### src/rtl/cnt_wrap_monitor.sv
// Watches a free-running divider count, pulses on each legal advance and on each
// terminal->zero wrap, keeps a saturating wrap tally and latches any illegal sequence.
module cnt_wrap_monitor #(
    parameter int unsigned                IN_SIZE       = 2,
    parameter logic [IN_SIZE-1:0]         IN_MAX        = 2'b11,
    parameter int unsigned                WRAP_CNT_SIZE = 8
) (
    input  logic                     clk,
    input  logic                     reset,
    input  logic                     en,
    input  logic [IN_SIZE-1:0]       in,
    input  logic                     clr,
    output logic                     step_pulse,
    output logic                     wrap_pulse,
    output logic [WRAP_CNT_SIZE-1:0] wrap_count,
    output logic                     sat,
    output logic                     fault,
    output logic [1:0]               state
);

    localparam logic [1:0] ST_IDLE  = 2'b00;
    localparam logic [1:0] ST_TRACK = 2'b01;
    localparam logic [1:0] ST_FAULT = 2'b10;

    logic [1:0]               r_state;
    logic [IN_SIZE-1:0]       r_in_q;
    logic [WRAP_CNT_SIZE-1:0] r_wrap_count;
    logic                     r_sat;
    logic                     r_fault;
    logic                     r_step;
    logic                     r_wrap;

    logic [IN_SIZE:0]         w_in_inc;
    logic                     w_in_range;
    logic                     w_hold;
    logic                     w_step;
    logic                     w_wrap;
    logic                     w_bad;
    logic [WRAP_CNT_SIZE-1:0] w_cnt_next;

    function automatic logic [WRAP_CNT_SIZE-1:0] sat_inc(input logic [WRAP_CNT_SIZE-1:0] c);
        if (&c) begin
            return c;
        end
        return c + {{(WRAP_CNT_SIZE-1){1'b0}}, 1'b1};
    endfunction

    // Widened by one bit so in_q+1 cannot alias back to zero at the top of the range.
    assign w_in_inc   = {1'b0, r_in_q} + {{IN_SIZE{1'b0}}, 1'b1};
    assign w_in_range = (in <= IN_MAX);

    always_comb begin
        w_hold = w_in_range && (in == r_in_q);
        w_step = en && w_in_range && (r_in_q < IN_MAX) && ({1'b0, in} == w_in_inc);
        w_wrap = en && (r_in_q == IN_MAX) && (in == {IN_SIZE{1'b0}});
        w_bad  = !(w_hold || w_step || w_wrap);
    end

    assign w_cnt_next = sat_inc(r_wrap_count);

    always_ff @(posedge clk or negedge reset) begin
        if (!reset) begin
            r_state      <= ST_IDLE;
            r_in_q       <= {IN_SIZE{1'b0}};
            r_wrap_count <= {WRAP_CNT_SIZE{1'b0}};
            r_sat        <= 1'b0;
            r_fault      <= 1'b0;
            r_step       <= 1'b0;
            r_wrap       <= 1'b0;
        end else begin
            r_step <= 1'b0;
            r_wrap <= 1'b0;
            if (clr) begin
                r_state      <= ST_IDLE;
                r_in_q       <= in;
                r_wrap_count <= {WRAP_CNT_SIZE{1'b0}};
                r_sat        <= 1'b0;
                r_fault      <= 1'b0;
            end else begin
                case (r_state)
                    ST_IDLE: begin
                        r_in_q  <= in;
                        r_state <= ST_TRACK;
                    end
                    ST_TRACK: begin
                        // An illegal sample is not taken into in_q, so the last good count is kept.
                        if (w_bad) begin
                            r_fault <= 1'b1;
                            r_state <= ST_FAULT;
                        end else begin
                            r_in_q <= in;
                            r_step <= w_step || w_wrap;
                            if (w_wrap) begin
                                r_wrap       <= 1'b1;
                                r_wrap_count <= w_cnt_next;
                                r_sat        <= &w_cnt_next;
                            end
                        end
                    end
                    ST_FAULT: begin
                        r_state <= ST_FAULT;
                    end
                    default: begin
                        r_state <= ST_IDLE;
                    end
                endcase
            end
        end
    end

    assign step_pulse = r_step;
    assign wrap_pulse = r_wrap;
    assign wrap_count = r_wrap_count;
    assign sat        = r_sat;
    assign fault      = r_fault;
    assign state      = r_state;

endmodule

### config.mk
export PLATFORM = asap7
export DESIGN_NAME = cnt_wrap_monitor
export DESIGN_NICKNAME = d
export VERILOG_FILES = /design/src/rtl/cnt_wrap_monitor.sv
export SDC_FILE = /design/constraint.sdc
export NUM_CORES = 1
export LEC_CHECK = 0
export BUFFER_PORTS_ARGS = -buffer_cell BUFx2_ASAP7_75t_R
export CAP_MARGIN = 20
export CELL_PAD_IN_SITES_DETAIL_PLACEMENT = 1
export CELL_PAD_IN_SITES_GLOBAL_PLACEMENT = 1
export CORE_MARGIN = 1
export CORE_UTILIZATION = 30
export CORNER = WC
export CTS_BUF_LIST = BUFx4_ASAP7_75t_R
export DETAILED_ROUTE_END_ITERATION = 10
export HOLD_SLACK_MARGIN = 15.0
export PLACE_DENSITY_LB_ADDON = 0.1
export SETUP_SLACK_MARGIN = 2.0
export SYNTH_ARGS = -nofsm -noshare
export SYNTH_HDL_FRONTEND = slang
export SYNTH_SLANG_ARGS = --single-unit
export TNS_END_PERCENT = 10
### constraint.sdc
# times in ps, capacitances in fF
create_clock -name clk -period 910 [get_ports clk]
set_input_delay 45.5 -clock clk [delete_from_list [all_inputs] [get_ports clk]]
set_output_delay 45.5 -clock clk [all_outputs]
set_load 2 [all_outputs]
==> impl_metrics.ini, run 1 <==
[worst_hold_path]
hp-start = en
holdPathStages = 3
hold_end = step_pulse$_DFF_PN0_
hold_path.class = in2reg

[setup_path]
r2r_end = sat$_DFFE_PN0P_
cp_max_fo = 7
worstSetupPathType = reg2reg
start_kind = flop
arrival_ps = 453
r2r_slack_ps = 502
worstSetupEndpointType = flop
worstPathRequired_ps = 955
reg2regPathDepth = 4
r2r-start = wrap_count[2]$_DFFE_PN0P_

[yosys]
ys_top_cells_by_area = DFFASRHQNx1 40%, OAI22x1 5.8%, AO31x2 4.6%, INVx1 4.6%, AND3x1 4.1%
syn_inst = 107
synth_flop_cell = DFFASRHQNx1
yosysSeqAreaShare_pct = 40.1
synth-seq-cells = 16
synth_area_leader_cell = DFFASRHQNx1
synth_area_sq_um = 15.1
synth_area_per_cell_sq_um = 0.141
ys_warn_count = 1
async_flop_share_pct = 100
yosysUniqueCellTypes = 32
synth_top_cell_area_share_pct = 40.1

[pwr]
power_density_nw_per_um2 = 1790
p_sw_w = 0.0000125
swShare_pct = 37.4
power_w = 0.0000334
p_leak_nw = 177
seqPwrFrac_pct = 38.5
comb_power_share_pct = 30.6
vdd_ir_drop_max_uv = 427
internal_power_w = 0.0000207
clkPwrFrac_pct = 30.9

[sta]
max_freq_ghz = 2.45
fin_setup_tns_ps = 0
rsz0062_at_grt = false
skew_ps = 3.44
fin_crit_sh_pct = 44.8
fin_crit_ps = 408
tightest_slew_ps = 140
hold_viol = 0
slew_headroom_pct = 56.1
setup_viol = 0
drv_slew = 0

[run_status]
outcome = finished clean

[grt]
grt_pass1_wl_microns = 487
overflow = 0
grt_max_degree = 17
grt_pass1_vias = 1075
grt_use_total_pct = 4.83

[clock_network]
clk_latency_ps = 72
cts_buffers = 3
clk_pin_slew_worst_paths_ps = 31
clock_path_buffers = 2
htree_levels = 1
cts_root_buf = BUFx4
cts_setup_buffers = 0
cts_tree = done
clock_sinks = 16
cts.repair.resized = 0
hold_buffers = 6

[routing]
via_per_inst = 5.39
drt-wirelength-per-cell_microns = 1.53
drt_wl_total_microns = 296
drc = 0
antenna_left = 0
drt_iter0_markers = 20
vias = 1040
first_pass_iters = 2

[placement]
gp_congestion = 0.482
dpl.cell_count = 183
place_area_sq_um = 17.8
numPortBuffers = 19
hpwl_microns = 236

[cells_and_area]
fin_nets = 150
antenna_cells = 0
drive_gt1_share_pct = 33.6
finalNonFillerCells = 193
final_area_sq_um = 18.6
areaGrowthSynthToFinish_pct = 23.1

[floorplan]
die_w_microns = 9.10
initial_core_util_pct = 31.9
dieArea_sq_um = 82.8
chipHeight_microns = 9.10
rows = 25
io_pins = 20
core_sq_um = 47.4

[run]
maxCapViolCount = 0
-- Yosys cell counts, types with 2 or more instances --
master and number:
AO32x1 4, AO21x1 4, AND3x1 7, AO31x2 3, AND2x2 4, BUFx4f 2
INVx1 16, DFFASRHQNx1 16, OR3x1 4, NOR2x1 6, AOI21x1 5, OR2x2 2
NAND2x1 5, BUFx3 4, OAI22x1 6, NOR3x1 2, OA21x2 2
-- critical path, stage by stage (launching register included) --
cell,delay [ps]
DFFASRHQNx1,126
OR5x1,119
OR3x1,73
OAI21x1,21
AO32x1,41
-- cells by family after synthesis --
family	after synthesis	share of synthesized area (%)
and+or+nand+nor	35	22.4
buffers and inverters	26	10.8
AOI/OAI and AO/OA	28	25.4
DFF	16	40.1
xor gates and xnor gates	1	1.06
other	1	0.289
-- layer usage --
layer  routed length, microns  GRT usage, %  share of wire (%)  vias up
M1                          -             -                  -      420
M7                          0             0                  0        -
M6                          0             0                  0        0
M4                         23          1.64                7.8       10
M2                        120          10.1                 41      574
M3                        142          9.84                 48       36
M5                          9          1.88                3.0        0
-- cell type report --
class,count,area (sq um)
Clock buffer,3,0.306
Timing Repair Buffer,25,1.82
Clock inverter,1,0.0583
Tie cell,16,0.700
Inverter,18,0.831
Tap cell,50,1.46
Fill cell,302,28.8
Multi-Input combinational cell,64,7.38
Sequential cell,16,6.07
-- how the worst max path moves through the flow --
stage	startpoint	endpoint	slack, ps	cells past startpoint
floorplan	wrap_count[2]$_DFFE_PN0P_	wrap_count[0]$_DFFE_PN0P_	508	6
global placement	wrap_count[2]$_DFFE_PN0P_	wrap_count[1]$_DFFE_PN0P_	503	4
detailed placement	wrap_count[2]$_DFFE_PN0P_	wrap_count[0]$_DFFE_PN0P_	502	4
CTS	wrap_count[2]$_DFFE_PN0P_	sat$_DFFE_PN0P_	503	4
global route	wrap_count[0]$_DFFE_PN0P_	sat$_DFFE_PN0P_	495	4
finish	wrap_count[2]$_DFFE_PN0P_	sat$_DFFE_PN0P_	502	4
-- power groups by stage --
stage,registers (W),logic (W),clock network (W)
3_5_place_dp,0.0000132,0.00000998,0
6_report,0.0000128,0.0000102,0.0000103
5_1_grt,0.0000129,0.0000109,0.0000110
3_3_place_gp,0.0000131,0.00000992,0
4_1_cts,0.0000129,0.0000104,0.0000106
2_1_floorplan,0.0000130,0.00000796,0
-- cells in the final DEF, fill, tap and decap left out, types with 4 or more instances in the layout --
cell,count
NAND2x1,5
AND2x2,4
AO21x1,4
AOI21x1,5
AND3x1,7
INVx1,16
BUFx2,25
NOR2x1,6
TIEHIx1,16
OR3x1,4
AO32x1,4
OAI22x1,6
DFFASRHQNx1,16
-- through the flow --
step                worst slack [ps]  utilization [%]  hold slack [ps]
finish                           502             39.3             25.1
global route                     495             39.3             25.7
CTS                              503             39.3             24.7
detailed placement               502             37.6             68.5
global placement                 503             37.6             67.4
floorplan                        508                -             17.3
-- registers in the layout, indices dropped and copies added (netlist names) --
register / cells
fault: 1
r_in_q: 2
sat: 1
state: 2
step_pulse: 1
wrap_count: 8
wrap_pulse: 1
No activity file was read; power rests on OpenSTA's default activity.
==> run 2: changes to the inputs <==
==> constraint.sdc (replaced) <==
# times in ps, capacitances in fF
create_clock -name clk -period 375 [get_ports clk]
set_input_delay 18.75 -clock clk [delete_from_list [all_inputs] [get_ports clk]]
set_output_delay 18.75 -clock clk [all_outputs]
set_load 2 [all_outputs]
==> impl_metrics.ini, run 2 (synthesis gave the netlist of run 1 again) <==
[pwr]
p_leak_nw = 198
comb_power_share_pct = 33.1
power_density_nw_per_um2 = 4200
swShare_pct = 37.4
clkPwrFrac_pct = 30.6
p_sw_w = 0.0000311
seqPwrFrac_pct = 36.3
vdd_ir_drop_max_uv = 844
internal_power_w = 0.0000518

[clock_network]
clock_sinks = 16
clock_path_buffers = 2
cts_root_buf = BUFx4
clk_pin_slew_worst_paths_ps = 31
clk_latency_ps = 73
cts_tree = done
cts.repair.resized = 0
cts_buffers = 3
htree_levels = 1

[setup_path]
critPathBufInv = 1
worstPathRequired_ps = 421
r2r-start = wrap_count[0]$_DFFE_PN0P_
arrival_ps = 405
worstSetupEndpointType = flop
r2r_slack_ps = 16
cp_cell_sequence = BUFx2 > OA21x2 > OR5x2 > AOI21x1 > AO32x1
start_kind = flop
cp.depth = 5
critical_path.top_delay_family = flip-flops
cp_slowest_cell = DFFASRHQNx1
cp_max_fo = 5
slowest_delay_ps = 99
reg2regPathDepth = 5
worstSetupPathType = reg2reg
r2r_end = sat$_DFFE_PN0P_

[run]
maxCapViolCount = 0

[placement]
numPortBuffers = 19
gp_congestion = 0.513
hpwl_microns = 244

[grt]
grt_pass1_wl_microns = 518
grt_pass1_vias = 1160
top_usage_layer = M3
grt_max_degree = 17
overflow = 0
use_m4_pct = 2.00
grt_use_total_pct = 5.14
gr-usage-m2_pct = 9.83
m3_usage_pct = 10.9

[routing]
via_per_inst = 5.47
drt_iter0_markers = 18
drt_wl_total_microns = 309
drc = 0
antenna_left = 0
first_pass_iters = 2
vias = 1143
drt-wirelength-per-cell_microns = 1.48

[sta]
hold_viol = 0
fin_setup_tns_ps = 0
max_freq_ghz = 2.79
tightest_slew_ps = 116
setup_viol = 0
skew_ps = 3.52
hold_slack_ps = 20.9
rsz0062_at_grt = false
drv_slew = 0
slew_headroom_pct = 63.7
fin_crit_ps = 359
fin_crit_sh_pct = 95.7

[floorplan]
die_w_microns = 9.10
initial_core_util_pct = 31.9
io_pins = 20
chipHeight_microns = 9.10
rows = 25
core_sq_um = 47.4
dieArea_sq_um = 82.8

[cells_and_area]
seq_area_sq_um = 6.07
largest_reg_flops = 8
final_common_cell = BUFx2
nFillCells = 317
fin_nets = 166
final_cell_mix = 41 x BUFx2, 16 x INVx1, 16 x DFFASRHQNx1, 16 x TIEHIx1, 7 x AND3x1
multi_input_area_sq_um = 7.38
final_core_util_pct = 41.8
drive_gt1_share_pct = 40.3
areaGrowthSynthToFinish_pct = 30.9
antenna_cells = 0

[worst_hold_path]
holdPathStages = 4
hp-start = clr
hold_path.class = in2reg
hold_end = state[1]$_DFFE_PN0P_

[run_status]
outcome = finished clean
## run 2: tightest hold or removal path, cell delays in order
cell and delay, ps:
BUFx2 19, BUFx2 24, BUFx2 39, AOI21x1 18
## run 2: area by class of cell
class,instances,share of cell area (%)
clock buffers,3,1.55
clock inverters,1,0.295
inverters,18,4.20
multi-input cells,64,37.3
flip-flops and latches,16,30.7
well taps,50,7.37
tie cells,16,3.54
repair buffers,41,15.1
## run 2: repair_timing
action                                 in CTS  in global routing
hold buffers                               11                  0
setup buffers                               0                  0
endpoints found under the hold margin      23                  0
## run 2: power by group through the flow
stage | sequential (W) | clock [W] | combinational (W)
floorplan | 0.0000315 | 0 | 0.0000191
global placement | 0.0000309 | 0 | 0.0000263
detailed placement | 0.0000309 | 0 | 0.0000263
CTS | 0.0000303 | 0.0000261 | 0.0000278
global route | 0.0000304 | 0.0000272 | 0.0000290
finish | 0.0000302 | 0.0000255 | 0.0000275
## run 2: metrics by stage
step	setup WS (ps)	total power (W)	cell area (sq um)	instances
after floorplan	-24.1	0.0000506	15.8	122
after global placement	12.8	0.0000572	18.6	194
after detailed placement	17.1	0.0000572	18.6	194
after CTS	15.6	0.0000841	19.8	209
after global routing	6.34	0.0000866	19.8	209
final	16.1	0.0000831	19.8	209
## run 2: how the worst max path moves through the flow
stage	to	start
floorplan	wrap_count[0]$_DFFE_PN0P_	wrap_count[3]$_DFFE_PN0P_
detailed placement	sat$_DFFE_PN0P_	wrap_count[0]$_DFFE_PN0P_
finish	sat$_DFFE_PN0P_	wrap_count[0]$_DFFE_PN0P_
CTS	sat$_DFFE_PN0P_	wrap_count[0]$_DFFE_PN0P_
global placement	sat$_DFFE_PN0P_	wrap_count[1]$_DFFE_PN0P_
global route	wrap_count[0]$_DFFE_PN0P_	r_in_q[0]$_DFFE_PN0P_
## run 2: per-layer routing
| metal | vias up | wire, microns |
|---|---|---|
| M1 | 452 | - |
| M2 | 647 | 119 |
| M3 | 31 | 155 |
| M4 | 13 | 21 |
| M5 | 0 | 13 |
| M6 | 0 | 0 |
| M7 | - | 0 |
==> run 3: changes to the inputs <==
==> constraint.sdc (replaced) <==
# times in ps, capacitances in fF
create_clock -name clk -period 420 [get_ports clk]
set_input_delay 21 -clock clk [delete_from_list [all_inputs] [get_ports clk]]
set_output_delay 21 -clock clk [all_outputs]
set_load 2 [all_outputs]
==> impl_metrics.ini, run 3 (synthesis gave the netlist of run 1 again) <==
[pwr]
p_sw_w = 0.0000278
p_leak_nw = 192
swShare_pct = 37.8
internal_power_w = 0.0000455
power_density_nw_per_um2 = 3780
clkPwrFrac_pct = 31.0
vdd_ir_drop_max_uv = 969
seqPwrFrac_pct = 37.7
comb_power_share_pct = 31.3

[routing]
vias = 1136
drt_wl_total_microns = 325
drt_iter0_markers = 13
antenna_left = 0
drt-wirelength-per-cell_microns = 1.59
drc = 0
via_per_inst = 5.57
first_pass_iters = 2

[worst_hold_path]
hold_path.class = in2reg
hp-start = clr
holdPathStages = 4

[grt]
gr-usage-m2_pct = 10.9
grt_max_degree = 17
use_m4_pct = 2.31
grt_use_total_pct = 5.34
grt_pass1_wl_microns = 534
top_usage_layer = M3
grt_pass1_vias = 1146
m3_usage_pct = 11.0
overflow = 0

[cells_and_area]
multi_input_area_sq_um = 7.38
final_common_cell = BUFx2
nFillCells = 315
finalNonFillerCells = 204
seq_area_sq_um = 6.07
largest_reg_flops = 8
fin_nets = 161
antenna_cells = 0
areaGrowthSynthToFinish_pct = 28.5
drive_gt1_share_pct = 38.3
final_cell_mix = 36 x BUFx2, 16 x INVx1, 16 x DFFASRHQNx1, 16 x TIEHIx1, 7 x AND3x1
final_area_sq_um = 19.4

[placement]
hpwl_microns = 247
numPortBuffers = 19
dpl.cell_count = 189
place_area_sq_um = 18.3
gp_congestion = 0.494

[clock_network]
cts.repair.resized = 0
clock_path_buffers = 2
cts_root_buf = BUFx4
clock_sinks = 16
cts_tree = done
cts_buffers = 3
cts_setup_buffers = 0
hold_buffers = 11
htree_levels = 1
clk_latency_ps = 73
clk_pin_slew_worst_paths_ps = 31

[sta]
max_freq_ghz = 2.68
slew_headroom_pct = 63.5
fin_crit_ps = 373
drv_slew = 0
tightest_slew_ps = 117
fin_crit_sh_pct = 88.9
setup_viol = 0
skew_ps = 3.29
rsz0062_at_grt = false
hold_viol = 0
fin_setup_tns_ps = 0

[floorplan]
io_pins = 20
die_w_microns = 9.10
initial_core_util_pct = 31.9
rows = 25
dieArea_sq_um = 82.8
chipHeight_microns = 9.10
core_sq_um = 47.4

[setup_path]
start_kind = flop
cp_max_fo = 7
reg2regPathDepth = 5
arrival_ps = 441
worstSetupEndpointType = flop
r2r-start = r_in_q[0]$_DFFE_PN0P_
worstSetupPathType = reg2reg
startpoint = r_in_q[0]$_DFFE_PN0P_
worstPathRequired_ps = 488

[run]
maxCapViolCount = 0

[run_status]
outcome = finished clean
[run 3: cell count changes in the layout (fill, tap and decap cells not counted)]
cell   change
BUFx2      -5
[run 3: metrics by stage]
step | hold slack (ps) | power (W) | util [%] | worst slack [ps]
finish | 24.8 | 0.0000734 | 41.0 | 46.8
detailed placement | 44.8 | 0.0000501 | 38.5 | 46.6
floorplan | -7.25 | 0.0000452 | - | 17.6
global placement | 44.1 | 0.0000500 | 38.5 | 51.4
CTS | 25.5 | 0.0000742 | 41.0 | 42.0
global route | 25.4 | 0.0000769 | 41.0 | 28.0
[run 3: worst paths after layout]
kind / slack [ps] / endpoint
max in group asynchronous: 360 / state[1]$_DFFE_PN0P_
setup reg to reg: 47 / wrap_count[1]$_DFFE_PN0P_
setup / recovery: 47 / wrap_count[1]$_DFFE_PN0P_
hold reg to reg: 96 / r_in_q[1]$_DFFE_PN0P_
hold / removal: 25 / wrap_count[3]$_DFFE_PN0P_
min in group asynchronous: 29 / wrap_count[6]$_DFFE_PN0P_
[run 3: worst max-delay path, stage by stage (launching register included)]
cell and delay, ps:
DFFASRHQNx1 118, NOR2x1 42, AND3x1 67, BUFx2 59, AOI21x1 29, AO32x1 51
[run 3: layout make-up]
cell class,count,area share (%)
clock buffers,3,1.58
clock inverters,1,0.300
inverters,18,4.28
multi-input cells,64,38.0
flip-flops and latches,16,31.2
well taps,50,7.51
tie cells,16,3.60
repair buffers,36,13.5
[run 3: power groups by stage]
stage,Sequential (W),Combinational [W],Clock (W)
after detailed placement,0.0000284,0.0000218,0
after floorplan,0.0000281,0.0000171,0
after global placement,0.0000283,0.0000217,0
final,0.0000277,0.0000230,0.0000227
after CTS,0.0000278,0.0000232,0.0000233
after global routing,0.0000279,0.0000243,0.0000246
[run 3: routing by layer]
metal  share of wire (%)  routed length (microns)  vias to the layer above
M1                     -                        -                      442
M2                    40                      130                      646
M3                    49                      160                       35
M4                   6.8                       22                       13
M5                   3.4                       11                        0
M6                     0                        0                        0
M7                     0                        0                        -
